## config.mk

```make
export PLATFORM = asap7
export DESIGN_NAME = shiftreg_xfer
export DESIGN_NICKNAME = d
export VERILOG_FILES = /design/src/rtl/shiftreg_xfer_pkg.sv /design/src/rtl/shiftreg_xfer.sv
export SDC_FILE = /design/constraint.sdc
export NUM_CORES = 1
export LEC_CHECK = 0
export BUFFER_PORTS_ARGS = -buffer_cell BUFx2_ASAP7_75t_R
export CAP_MARGIN = 20
export CORE_UTILIZATION = 52
export CORNER = WC
export DETAILED_ROUTE_END_ITERATION = 10
export GPL_ROUTABILITY_DRIVEN = 0
export GPL_TIMING_DRIVEN = 0
export PLACE_DENSITY = 0.83
export SETUP_SLACK_MARGIN = 10.0
export SLEW_MARGIN = 20
export SYNTH_ARGS = -nofsm -noshare
export SYNTH_HDL_FRONTEND = slang
export SYNTH_SLANG_ARGS = --single-unit
```

## constraint.sdc

```tcl
# times in ps, capacitances in fF
create_clock -name clk -period 1220 [get_ports clk]
set_input_delay 122 -clock clk [delete_from_list [all_inputs] [get_ports clk]]
set_output_delay 122 -clock clk [all_outputs]
set_load 2 [all_outputs]
```

## src/rtl/shiftreg_xfer_pkg.sv

```systemverilog
`default_nettype none
// ============================================================================
//  Module   : shiftreg_xfer_pkg
//  Brief    : Shared state encoding and sizing helper for the shift engine.
//  Revision : 1.0 - initial release
// ============================================================================
package shiftreg_xfer_pkg;

    // Transfer FSM encoding; two bits cover the three states.
    localparam logic [1:0] c_state_idle  = 2'd0;
    localparam logic [1:0] c_state_shift = 2'd1;
    localparam logic [1:0] c_state_done  = 2'd2;

    // Width of a length field able to hold every value 0..n inclusive.
    function automatic int len_width(input int n);
        return $clog2(n) + 1;
    endfunction

endpackage
`default_nettype wire

```

## src/rtl/shiftreg_xfer.sv

```systemverilog
`default_nettype none
// ============================================================================
//  Module   : shiftreg_xfer
//  Brief    : Handshaked serial/parallel shift engine with per-transfer
//             length and bit order. Loads a word over val/rdy, shifts it out
//             on shift_en strobes while capturing sin, and returns the
//             received word right-aligned over a second val/rdy interface.
//  Revision : 1.0 - initial release
// ============================================================================
module shiftreg_xfer
    import shiftreg_xfer_pkg::*;
#(
    parameter int NBITS = 32
) (
    input  logic                          clk,
    input  logic                          reset,
    input  logic                          load_val,
    output logic                          load_rdy,
    input  logic [NBITS-1:0]              load_data,
    input  logic [len_width(NBITS)-1:0]   load_len,
    input  logic                          load_lsb_first,
    input  logic                          shift_en,
    input  logic                          sin,
    output logic                          sout,
    output logic                          busy,
    output logic                          recv_val,
    input  logic                          recv_rdy,
    output logic [NBITS-1:0]              recv_data
);

    localparam int LW = len_width(NBITS);
    localparam logic [LW-1:0] c_nbits_len = LW'(NBITS);

    logic [1:0]       r_state;
    logic [NBITS-1:0] r_regval;
    logic [LW-1:0]    r_cnt;
    logic [LW-1:0]    r_len;
    logic             r_lsb;

    logic [LW-1:0]    w_len;
    logic [NBITS-1:0] w_mask;
    logic [NBITS-1:0] w_load_word;

    // Effective length, masked payload and its start alignment for a load.
    always_comb begin
        w_len       = load_len;
        w_mask      = '0;
        w_load_word = '0;
        if ((load_len == '0) || (load_len > c_nbits_len)) begin
            w_len = c_nbits_len;
        end
        // A full-width length shifts every one out, leaving an all-ones mask.
        w_mask = ~({NBITS{1'b1}} << w_len);
        if (load_lsb_first) begin
            w_load_word = load_data & w_mask;
        end else begin
            w_load_word = (load_data & w_mask) << (c_nbits_len - w_len);
        end
    end

    // Transfer FSM together with the shift register, counter and settings.
    always_ff @(posedge clk) begin
        if (reset) begin
            r_state  <= c_state_idle;
            r_regval <= '0;
            r_cnt    <= '0;
            r_len    <= '0;
            r_lsb    <= 1'b0;
        end else begin
            case (r_state)
                c_state_idle: begin
                    if (load_val) begin
                        r_regval <= w_load_word;
                        r_cnt    <= w_len;
                        r_len    <= w_len;
                        r_lsb    <= load_lsb_first;
                        r_state  <= c_state_shift;
                    end
                end
                c_state_shift: begin
                    if (shift_en) begin
                        if (r_lsb) begin
                            r_regval <= {sin, r_regval[NBITS-1:1]};
                        end else begin
                            r_regval <= {r_regval[NBITS-2:0], sin};
                        end
                        r_cnt <= r_cnt - LW'(1);
                        if (r_cnt == LW'(1)) begin
                            r_state <= c_state_done;
                        end
                    end
                end
                c_state_done: begin
                    if (recv_rdy) begin
                        r_state <= c_state_idle;
                    end
                end
                default: begin
                    r_state <= c_state_idle;
                end
            endcase
        end
    end

    // Handshake and serial outputs come from registered state only.
    always_comb begin
        load_rdy = (r_state == c_state_idle);
        busy     = (r_state == c_state_shift);
        recv_val = (r_state == c_state_done);
        sout     = r_lsb ? r_regval[0] : r_regval[NBITS-1];
    end

    // LSB-first data lands in the top len bits; MSB-first is already aligned.
    always_comb begin
        if (r_lsb) begin
            recv_data = r_regval >> (c_nbits_len - r_len);
        end else begin
            recv_data = r_regval;
        end
    end

endmodule
`default_nettype wire
```

* Yosys cells after proc, flatten, opt, wreduce, memory -nomap -nowiden
Index checks and enable logic that the tools add are counted.
Widths: inputs -> output; s select.
** Operators by class
- Shift-type cells :: 3
- Reduce and logical (&&, ||, !) cells :: 7
- Muxes and demuxes :: 16
- Bitwise gates (word level) :: 2
- Equal/unequal tests :: 7
- $lt $le $gt $ge :: 1
- Add/sub/neg operators :: 3
** Operators with widths (count)
- $mux 32 :: 5
- $pmux 32 s2 :: 1
- $and 32x32->32 :: 1
- $not 32->32 :: 1
- $shl 32x6->32 :: 1
- $shl 32x6->32 const A :: 1
- $shr 32x6->32 :: 1
- $mux 6 :: 3
- $pmux 6 s2 :: 1
- $sub 6x6->6 const A :: 2
- $mux 2 :: 4
- $eq 6x1->1 const B :: 1
- $gt 6x6->1 const B :: 1
- $logic_not 6->1 :: 1
- $pmux 2 s3 :: 1
- $sub 6x1->6 const B :: 1
- $ne 2x1->1 const B :: 2
- $ne 2x2->1 const B :: 2
- $reduce_and 4->1 :: 1
- $reduce_and 3->1 :: 1
- $eq 2x1->1 const B :: 1
- $eq 2x2->1 const B :: 1
- $logic_not 2->1 :: 1
- $reduce_and 2->1 :: 1
- 3 further kinds :: 3
** Word-level totals
- Word-level logic and storage cells :: 44
- Input bits :: 45
- Bits in registers :: 47
- Output and inout port bits :: 36

* Logic depth before layout (Yosys ltp)
Gate-level depths: netlist of run 1.
- Depth in word-level cells :: 10
- Mapped depth :: 12
- Depth with buffers taken out :: 8

* Least setup slack after synthesis of run 1
Ideal clock, no wire load.
- Kind :: reg2out
- Start :: register r_len[1]
- End :: output recv_data[10]
- Stages on the path, launching flop included :: 9
- Arrival time :: 499.1 ps
- Path slack :: 598.9 ps
- Path buffers :: 2
- Cell sequence :: DFFHQNx1 -> BUFx2 -> BUFx2 -> AND3x1 -> AND2x2 -> XNOR2x2 -> AND3x1 -> AND2x2 -> AO222x2
** Between the ends
- Cells in the longest elaborated chain, start to end :: 3
** Ends and longest elaborated chain
- start, declared :: line shiftreg_xfer.sv:37 : logic [LW-1:0] r_len;
- start signal, assigned :: line shiftreg_xfer.sv:75 : r_len <= w_len;
- $sub 6x6->6 :: line shiftreg_xfer.sv:116 : recv_data = r_regval >> (c_nbits_len - r_len);
- $shr 32x6->32 :: line shiftreg_xfer.sv:116
- $mux 32 :: line shiftreg_xfer.sv:115 : if (r_lsb) begin
- end, declared :: line shiftreg_xfer.sv:28 : output logic [NBITS-1:0] recv_data
Every way passes these cells.

* Worst setup path in the final report of run 1
- Start :: register r_len[1]
- End :: output recv_data[1]
Same word-level chain as after synthesis.

==> flow_summary_export.csv, run 1 <==
group,metric,value,unit
setup_path,crit_start,"r_len[1]",
status,status,"finished, final reports clean",
cts,post-cts-setup-buffer-count,0,
setup_path,cp.arrival,691,ps
cts,cts_resized,0,
place,dpl_cell_area,129,µm²
route,num_vias,12500,
flow_run,cap_violations,0,
setup_path,required,1098,ps
global_routing,grt_overflow,0,
floorplanning,die_y,17.2,µm
cts,numCtsBuffers,5,
synth,seq_area_frac_synth,0.114,
timing,relSlewSlack,0.360,
power,p_per_area,1690,nW/µm²
synth,syn_area,120,µm²
floorplanning,die_x,17.2,µm
power,power_leakage,1.55,µW
route,drc_errors,0,
synth,netlist_instances,1139,
cells_and_area,drive_gt1_frac,0.500,
setup_path,rr_startpoint,"r_state[0]",
floorplanning,initial_core_util,0.524,
floorplanning,ios,81,
timing,fin_crit,813,ps
cells_and_area,design_area,130,µm²
synth,ys_warn_count,1,
timing,clock_skew,6.52,ps
synth,avgSynthCellArea,0.106,µm²
cells_and_area,synthToLayoutAreaGrowth,7.94,%
timing,period_share,0.667,
synth,synthFlopType,"DFFHQNx1",
floorplanning,dieArea,296,µm²
setup_path,start_kind,"flip-flop",
timing,final_hold_viol_count,0,
route,wire_per_inst,2.91,µm
synth,synthArstFlopShare,0,
cts,root_buffer,"BUFx4",
timing,setup_viol,0,
cells_and_area,diodes,0,
route,drt_iter0_markers,652,
floorplanning,fp.coreArea,229,µm²
power,fin_total_pwr,220,µW
global_routing,grt_first_pass_wirelength,5.74,mm
timing,fmax,1230,MHz
cts,cts_num_sinks,47,
cells_and_area,nNetsFinal,1266,
hold_path,hp-class,"in2reg",
place,hpwl,3.18,mm
route,via_per_inst,9.35,
cts,cts_max_level,2,
floorplanning,fp-row-count,56,
timing,slew_viol_final,0,
cts,clk_pin_slew,44,ps
cells_and_area,fin_util,0.566,
global_routing,first_global_vias,10500,
route,wl,3.89,mm
power,ir_drop,0.000680,V
cts,ctsHoldBuffers,0,
synth,synth.distinct_cells,42,
hold_path,min-delay-start,"recv_rdy",
global_routing,grt_usage,0.150,
timing,rsz0062_at_grt,"false",
cts,clockBufferDepth,2,
global_routing,grt_max_degree,16,
route,drtPass1Iterations,5,
setup_path,crit_type,"reg2out",
cts,clk_latency,86,ps
setup_path,cp_max_fo,10,
timing,tightest_slew,205,ps
cts,cts_tree,"done",
timing,setup_tns,0,ps
synth,synthesis.nets,1184,
synth,ys_ff_latch,47,
place,io_buffers,75,
setup_path,endpoint_kind,"output port",
route,drtAntennaViolNets,0,
## report_power, final
| group | switching [µW] | internal [µW] | leakage [µW] | total [µW] |
|---|---|---|---|---|
| combinational | 76.0 | 73.9 | 1.41 | 151 |
| sequential | 5.78 | 42.2 | 0.128 | 48.1 |
| clock | 12.7 | 7.78 | 0.0133 | 20.5 |
| total | 94.4 | 124 | 1.55 | 220 |
## placed cells by master (no fill, tap or decap), types with 2 or more instances in the layout
cell type / count
OR4x1: 11
AO21x1: 114
AO222x2: 20
AND3x1: 54
AO221x1: 32
AO22x1: 10
OA31x2: 2
OA22x2: 8
DFFHQNx1: 47
AND4x1: 13
XOR2x2: 3
AOI22x1: 3
OA21x2: 109
BUFx3: 9
AOI221x1: 2
XNOR2x2: 4
AOI21x1: 16
NOR3x1: 4
OR3x1: 65
NAND2x1: 61
OAI21x1: 15
BUFx2: 204
AND5x1: 3
INVx1: 70
OAI22x1: 4
NOR2x1: 26
AO211x2: 6
BUFx4f: 3
OA211x2: 98
BUFx4: 5
AO32x1: 48
BUFx6f: 2
NAND3x1: 4
OR2x2: 62
AND2x2: 67
AOI211x1: 9
## synth_stat cells (20+ instances only)
| cell | count | area (µm²) |
|---|---|---|
| AO32x1 | 48 | 5.60 |
| DFFHQNx1 | 47 | 13.7 |
| AND2x2 | 67 | 5.86 |
| BUFx2 | 129 | 9.40 |
| NOR2x1 | 26 | 2.27 |
| AO21x1 | 114 | 9.97 |
| OR2x2 | 62 | 5.42 |
| INVx1 | 70 | 3.06 |
| OA211x2 | 98 | 11.4 |
| AND3x1 | 54 | 4.72 |
| AO221x1 | 32 | 4.67 |
| AO222x2 | 20 | 3.50 |
| OR3x1 | 65 | 5.69 |
| NAND2x1 | 61 | 5.34 |
| OA21x2 | 109 | 11.1 |
## worst paths after layout
path / to / slack, ps / cells after the start
worst min register to register: r_cnt[0] / 98 / 1
worst min-delay path: r_state[1] / 66 / 3
worst max register to register: r_regval[18] / 618 / 9
worst max-delay path: recv_data[1] / 407 / 9
## per-layer routing
layer	GRT usage	wire length, µm	vias to the layer above
M7	0.00343	10	-
M6	0	0	4
M5	0.0448	187	4
M4	0.0286	634	203
M3	0.323	1930	1474
M2	0.323	1130	6365
M1	-	-	4426
## per-stage QoR
step | setup slack (ps) | std cells | hold slack [ps]
detailed placement | 515 | 1326 | 96.0
global route | 386 | 1334 | 68.4
global placement | 521 | 1326 | 94.9
CTS | 413 | 1334 | 65.9
floorplan | 599 | 1139 | 89.3
finish | 407 | 1334 | 66.1
## logic make-up after synthesis
group | after synthesis | share of synthesized area
xor gates and xnor gates | 7 | 0.00933
DFF | 47 | 0.114
AOI/OAI and AO/OA | 501 | 0.483
buffers and inverters | 212 | 0.115
and+or+nand+nor | 372 | 0.279
## worst max-delay path, cell delays in order (launching register included)
cell	delay, ps
DFFHQNx1	80
BUFx2	51
BUFx2	64
AND3x1	80
XOR2x2	57
BUFx2	60
BUFx2	79
AOI21x1	29
AO222x2	64
BUFx2	36
## final cells by class
cell class	instances	area, µm²
fillers	1257	99.6
multi-input cells	880	92.8
flip-flops and latches	47	13.7
plain buffers	142	10.7
repair buffers	75	5.47
well taps	112	3.27
inverters	70	3.06
clock buffers	6	0.627
clock inverters	2	0.190
## registers in the layout (all words and copies together) (netlist names)
name and flops:
r_cnt 6, r_len 6, r_lsb 1, r_regval 32
r_state 2
No activity file was read; power rests on OpenSTA's default activity.
==> inputs of run 2 (changes only) <==
- PLACE_DENSITY: 0.83 -> 0.86
- clock period: 1220 -> 660 ps (I/O delays scaled with it)
==> run 2 against run 1 <==
Effect of this change: flip-flop and latch count unchanged; first-iteration DRC count decreased by 19%; design area increased by 3.1%; power increased by 92%; final cell count increased by 0.97%; setup slack got worse by 410 ps.
==> flow_summary_export.csv, run 2 (synthesized netlist as in run 1, its figures left out) <==
group,metric,value,unit
status,status,"finished, final reports clean",
timing,setup_viol,0,
power,p_per_area,3150,nW/µm²
global_routing,grt_max_degree,16,
route,wl,3.93,mm
place,hpwl,3.17,mm
cells_and_area,diodes,0,
floorplanning,dieArea,296,µm²
power,fin_total_pwr,422,µW
setup_path,required,594,ps
timing,worst_slack,0.407,ps
cells_and_area,synthToLayoutAreaGrowth,11.3,%
floorplanning,ios,81,
cells_and_area,drive_gt1_frac,0.513,
timing,fmax,1520,MHz
power,ir_drop,0.00148,V
power,swShare,0.421,
floorplanning,die_y,17.2,µm
timing,relSlewSlack,0.350,
cts,clk_latency,87,ps
timing,slew_viol_final,0,
global_routing,grt_usage,0.150,
setup_path,start_kind,"flip-flop",
floorplanning,fp.coreArea,229,µm²
timing,tightest_slew,208,ps
route,num_vias,12800,
cells_and_area,largest_reg_flops,32,
floorplanning,die_x,17.2,µm
global_routing,first_global_vias,10700,
hold_path,hp-class,"in2reg",
floorplanning,initial_core_util,0.524,
cts,numCtsBuffers,5,
timing,rsz0062_at_grt,"true",
place,io_buffers,75,
cts,cts_num_sinks,47,
cells_and_area,final_common_cell,"BUFx2",
power,pwr-share-seq,0.211,
setup_path,endpoint_kind,"output port",
cells_and_area,final_cell_mix,"BUFx2 (168), AO21x1 (114), OA21x2 (109), OA211x2 (98), INVx1 (67)",
floorplanning,fp-row-count,56,
global_routing,grt_first_pass_wirelength,5.77,mm
power,power_leakage,1.68,µW
timing,fin_crit,660,ps
timing,final_hold_viol_count,0,
timing,period_share,0.999,
timing,clock_skew,7.17,ps
cts,cts_max_level,2,
route,drtPass1Iterations,5,
setup_path,crit_type,"reg2out",
cts,ctsHoldBuffers,0,
cells_and_area,largest_register,"r_regval",
flow_run,cap_violations,0,
power,switchingPower,178,µW
power,clockPowerShare,0.096,
cts,root_buffer,"BUFx4",
route,drt_iter0_markers,530,
power,combPwrFrac,0.694,
place,place_ws,15.9,ps
cts,cts_tree,"done",
cells_and_area,nNetsFinal,1279,
cells_and_area,top_regs,"r_regval (32), r_cnt (6), r_len (6)",
route,drtAntennaViolNets,0,
setup_path,cp_max_fo,6,
route,drc_errors,0,
cts,clk_pin_slew,46,ps
route,via_per_inst,9.47,
power,intPower,243,µW
setup_path,cp.arrival,594,ps
route,wire_per_inst,2.92,µm
cts,clockBufferDepth,2,
global_routing,grt_overflow,0,
## run 2: cell count changes in the layout (fill, tap and decap cells not counted), sizes merged
cell and delta:
BUF +13
## run 2: through the flow
stage                     TNS [ps]  std cells  hold WS, ps  area [µm²]   util
after detailed placement         0       1326         97.5         129  0.562
after global routing         -29.4       1347         9.72         134  0.584
after floorplan                  0       1139         82.2         120      -
after CTS                    -1.64       1338         10.8         131  0.572
after global placement           0       1326         94.8         129  0.562
final                            0       1347         10.0         134  0.584
## run 2: area by class of cell
class,instances,area (µm²)
repair buffers,89,7.70
clock buffers,6,0.714
plain buffers,141,11.9
well taps,112,3.27
fillers,1190,95.5
inverters,70,3.12
multi-input cells,880,93.4
flip-flops and latches,47,13.7
clock inverters,2,0.175
## run 2: power groups by stage
stage	Combinational (µW)	Sequential [µW]	Clock (µW)
2_1_floorplan	226	88.4	0
3_3_place_gp	269	90.9	0
3_5_place_dp	272	91.1	0
4_1_cts	276	88.3	40.2
5_1_grt	300	89.3	42.3
6_report	293	88.9	40.5
## run 2: path summary, 6_finish.rpt
path                                      end  cells past startpoint  slack, ps  startpoint
worst min-delay path               r_state[1]                      3         10    recv_rdy
worst min register to register       r_cnt[0]                      1         98    r_cnt[0]
worst max-delay path            recv_data[15]                     11        0.4    r_len[1]
worst max register to register   r_regval[22]                      9        114  r_state[0]
## run 2: metal layers
layer | vias up | global-route usage | routed length [µm] | part of all wire
M7 | - | 0 | 0 | 0
M6 | 0 | 0 | 1 | 0.00025
M5 | 4 | 0.0471 | 220 | 0.056
M4 | 242 | 0.0369 | 681 | 0.17
M3 | 1631 | 0.325 | 1960 | 0.50
M2 | 6423 | 0.314 | 1070 | 0.27
M1 | 4452 | - | - | -
## run 2: critical path: stages (launching register included)
cell,delay (ps)
DFFHQNx1,94
BUFx6f,45
BUFx12f,32
OR2x2,35
OA211x2,59
OR3x1,45
OA21x2,34
AND2x4,33
AOI211x1,22
OA211x2,44
OA21x2,34
BUFx6f,25
## run 2: repair_timing
item,in CTS,in global routing
pin swaps,2,27
endpoints found under the setup margin,32,30
cloned,0,2
setup buffers,4,8
resized for setup,37,61
==> inputs of run 3 (changes only) <==
- BUFFER_PORTS_ARGS: -buffer_cell BUFx2_ASAP7_75t_R -> -buffer_cell BUFx3_ASAP7_75t_R
- GPL_ROUTABILITY_DRIVEN: 0 -> default
==> run 3 against run 2 <==
Effect of this change: wire length fell by 1.6%; flip-flop and latch count stayed put; register-to-register slack got worse by 12 ps; non-clock buffer count down 1; clock power fell by 8.6%; maximum frequency increased by 1.1%; via count decreased by 1.2%; setup slack better by 7.4 ps; core utilization is 0.11 points lower; first-iteration DRC count increased by 4.3%; combinational power about the same; die area unchanged.
==> flow_summary_export.csv, run 3 (synthesized netlist as in run 1, its figures left out) <==
group,metric,value,unit
cells_and_area,instances_no_fill,1346,
floorplanning,initial_core_util,0.524,
route,wl,3.86,mm
timing,fmax,1530,MHz
floorplanning,fp-row-count,56,
cells_and_area,final_cell_mix,"AO21x1 (114), BUFx2 (112), OA21x2 (109), OA211x2 (98), BUFx3 (94)",
timing,clock_skew,6.93,ps
cts,root_buffer,"BUFx4",
timing,fin_crit,652,ps
cells_and_area,final_common_cell,"AO21x1",
route,wire_per_inst,2.87,µm
cells_and_area,nNetsFinal,1278,
setup_path,cp.arrival,586,ps
hold_path,min_path_cells,3,
floorplanning,dieArea,296,µm²
floorplanning,fp.coreArea,229,µm²
cells_and_area,largest_register,"r_regval",
timing,period_share,0.988,
setup_path,cp_max_fo,8,
status,status,"finished, final reports clean",
setup_path,start_kind,"flip-flop",
cells_and_area,synthToLayoutAreaGrowth,11.1,%
cells_and_area,diodes,0,
setup_path,rr_startpoint,"r_state[0]",
global_routing,first_global_vias,10600,
route,via_per_inst,9.36,
timing,slew_viol_final,0,
cts,cts_num_sinks,47,
route,drtAntennaViolNets,0,
power,p_per_area,3120,nW/µm²
cts,clk_latency,85,ps
hold_path,whs_endpoint,"r_state[1]",
cts,cts_max_level,2,
global_routing,grt_max_degree,16,
cts,cts_tree,"done",
cells_and_area,final-seq-area,13.7,µm²
cells_and_area,largest_reg_flops,32,
setup_path,crit_type,"reg2out",
timing,tightest_slew,206,ps
cells_and_area,multi_input_area,93.1,µm²
setup_path,r2r_end,"r_regval[18]",
cells_and_area,fin_util,0.583,
global_routing,grt_first_pass_wirelength,5.72,mm
floorplanning,ios,81,
route,drc_errors,0,
route,drtPass1Iterations,5,
cells_and_area,drive_gt1_frac,0.511,
timing,setup_viol,0,
place,finalWeightedCongestion,0.711,
route,drt_iter0_markers,553,
place,hpwl,3.16,mm
floorplanning,die_y,17.2,µm
timing,rsz0062_at_grt,"true",
timing,relSlewSlack,0.355,
global_routing,grt_usage,0.149,
setup_path,required,594,ps
hold_path,min-delay-start,"recv_rdy",
hold_path,hp-class,"in2reg",
timing,final_hold_viol_count,0,
timing,setup_tns,0,ps
cts,clockBufferDepth,2,
flow_run,cap_violations,0,
setup_path,crit_start,"r_len[0]",
place,io_buffers,75,
cells_and_area,fillers,1201,
floorplanning,die_x,17.2,µm
route,num_vias,12600,
setup_path,endpoint_kind,"output port",
global_routing,grt_overflow,0,
cts,clk_pin_slew,44,ps
power,ir_drop,0.00162,V
power,power_leakage,1.68,µW
place,dp.cells,1326,
setup_path,reg2reg_depth,9,
setup_path,rrSetupSlack,103,ps
cts,numCtsBuffers,5,
cells_and_area,top_regs,"r_regval (32), r_cnt (6), r_len (6)",
-- run 3: changes by cell type in the layout (fill, tap and decap cells not counted), sizes merged --
cell and change:
BUF -1
-- run 3: timing repair --
item | 4_1_cts | 5_1_grt
setup buffers | 7 | 5
setup endpoints to repair | 32 | 29
gates resized for setup | 38 | 25
hold buffers | 0 | 0
pin swaps | 2 | 11
-- run 3: cell type report --
type	instances	share of cell area
buffer	142	0.0886
clock buffer	6	0.00469
clock inverter	2	0.00142
inverter	70	0.0236
multi-input combinational	880	0.697
sequential	47	0.103
tap	112	0.0244
timing repair buffer	87	0.0580
-- run 3: worst max path at each step --
stage               slack, ps  cells after the start            end
CTS                         6                     11   recv_data[1]
global route              0.3                     10  recv_data[23]
global placement           22                      9   recv_data[6]
floorplan                  95                      8  recv_data[10]
detailed placement         15                      9   recv_data[1]
finish                      8                     10  recv_data[23]
-- run 3: where the power goes --
| part | switching [µW] | leakage [µW] | internal (µW) | total, µW |
|---|---|---|---|---|
| registers | 10.6 | 0.128 | 77.9 | 88.6 |
| logic | 142 | 1.54 | 147 | 291 |
| clock network | 22.6 | 0.0133 | 14.4 | 37.0 |
-- run 3: routing by layer --
metal / GRT usage / vias up / routed length (µm)
M1: - / 4450 / -
M2: 0.319 / 6296 / 1050
M3: 0.321 / 1612 / 1910
M4: 0.0278 / 223 / 675
M5: 0.0517 / 12 / 218
M6: 0 / 0 / 8
M7: 0.000381 / - / 0
-- run 3: through the flow --
step                      setup WS [ps]  instance area [µm²]  hold slack (ps)  total power (µW)
final                              7.82                  134             9.66               416
after global routing              0.304                  134             8.42               426
after CTS                          6.03                  133             9.78               406
after detailed placement           15.0                  130             95.4               367
after global placement             22.3                  130             95.1               364
after floorplan                    94.9                  120             82.2               315
-- run 3: worst max-delay path, stage by stage (launching register included) --
cell	delay, ps
DFFHQNx1	113
BUFx6f	45
INVx4	14
BUFx6f	30
OA211x2	56
AO21x1	45
OA21x2	51
AO21x1	34
OA22x2	45
OAI22x1	23
BUFx3	37
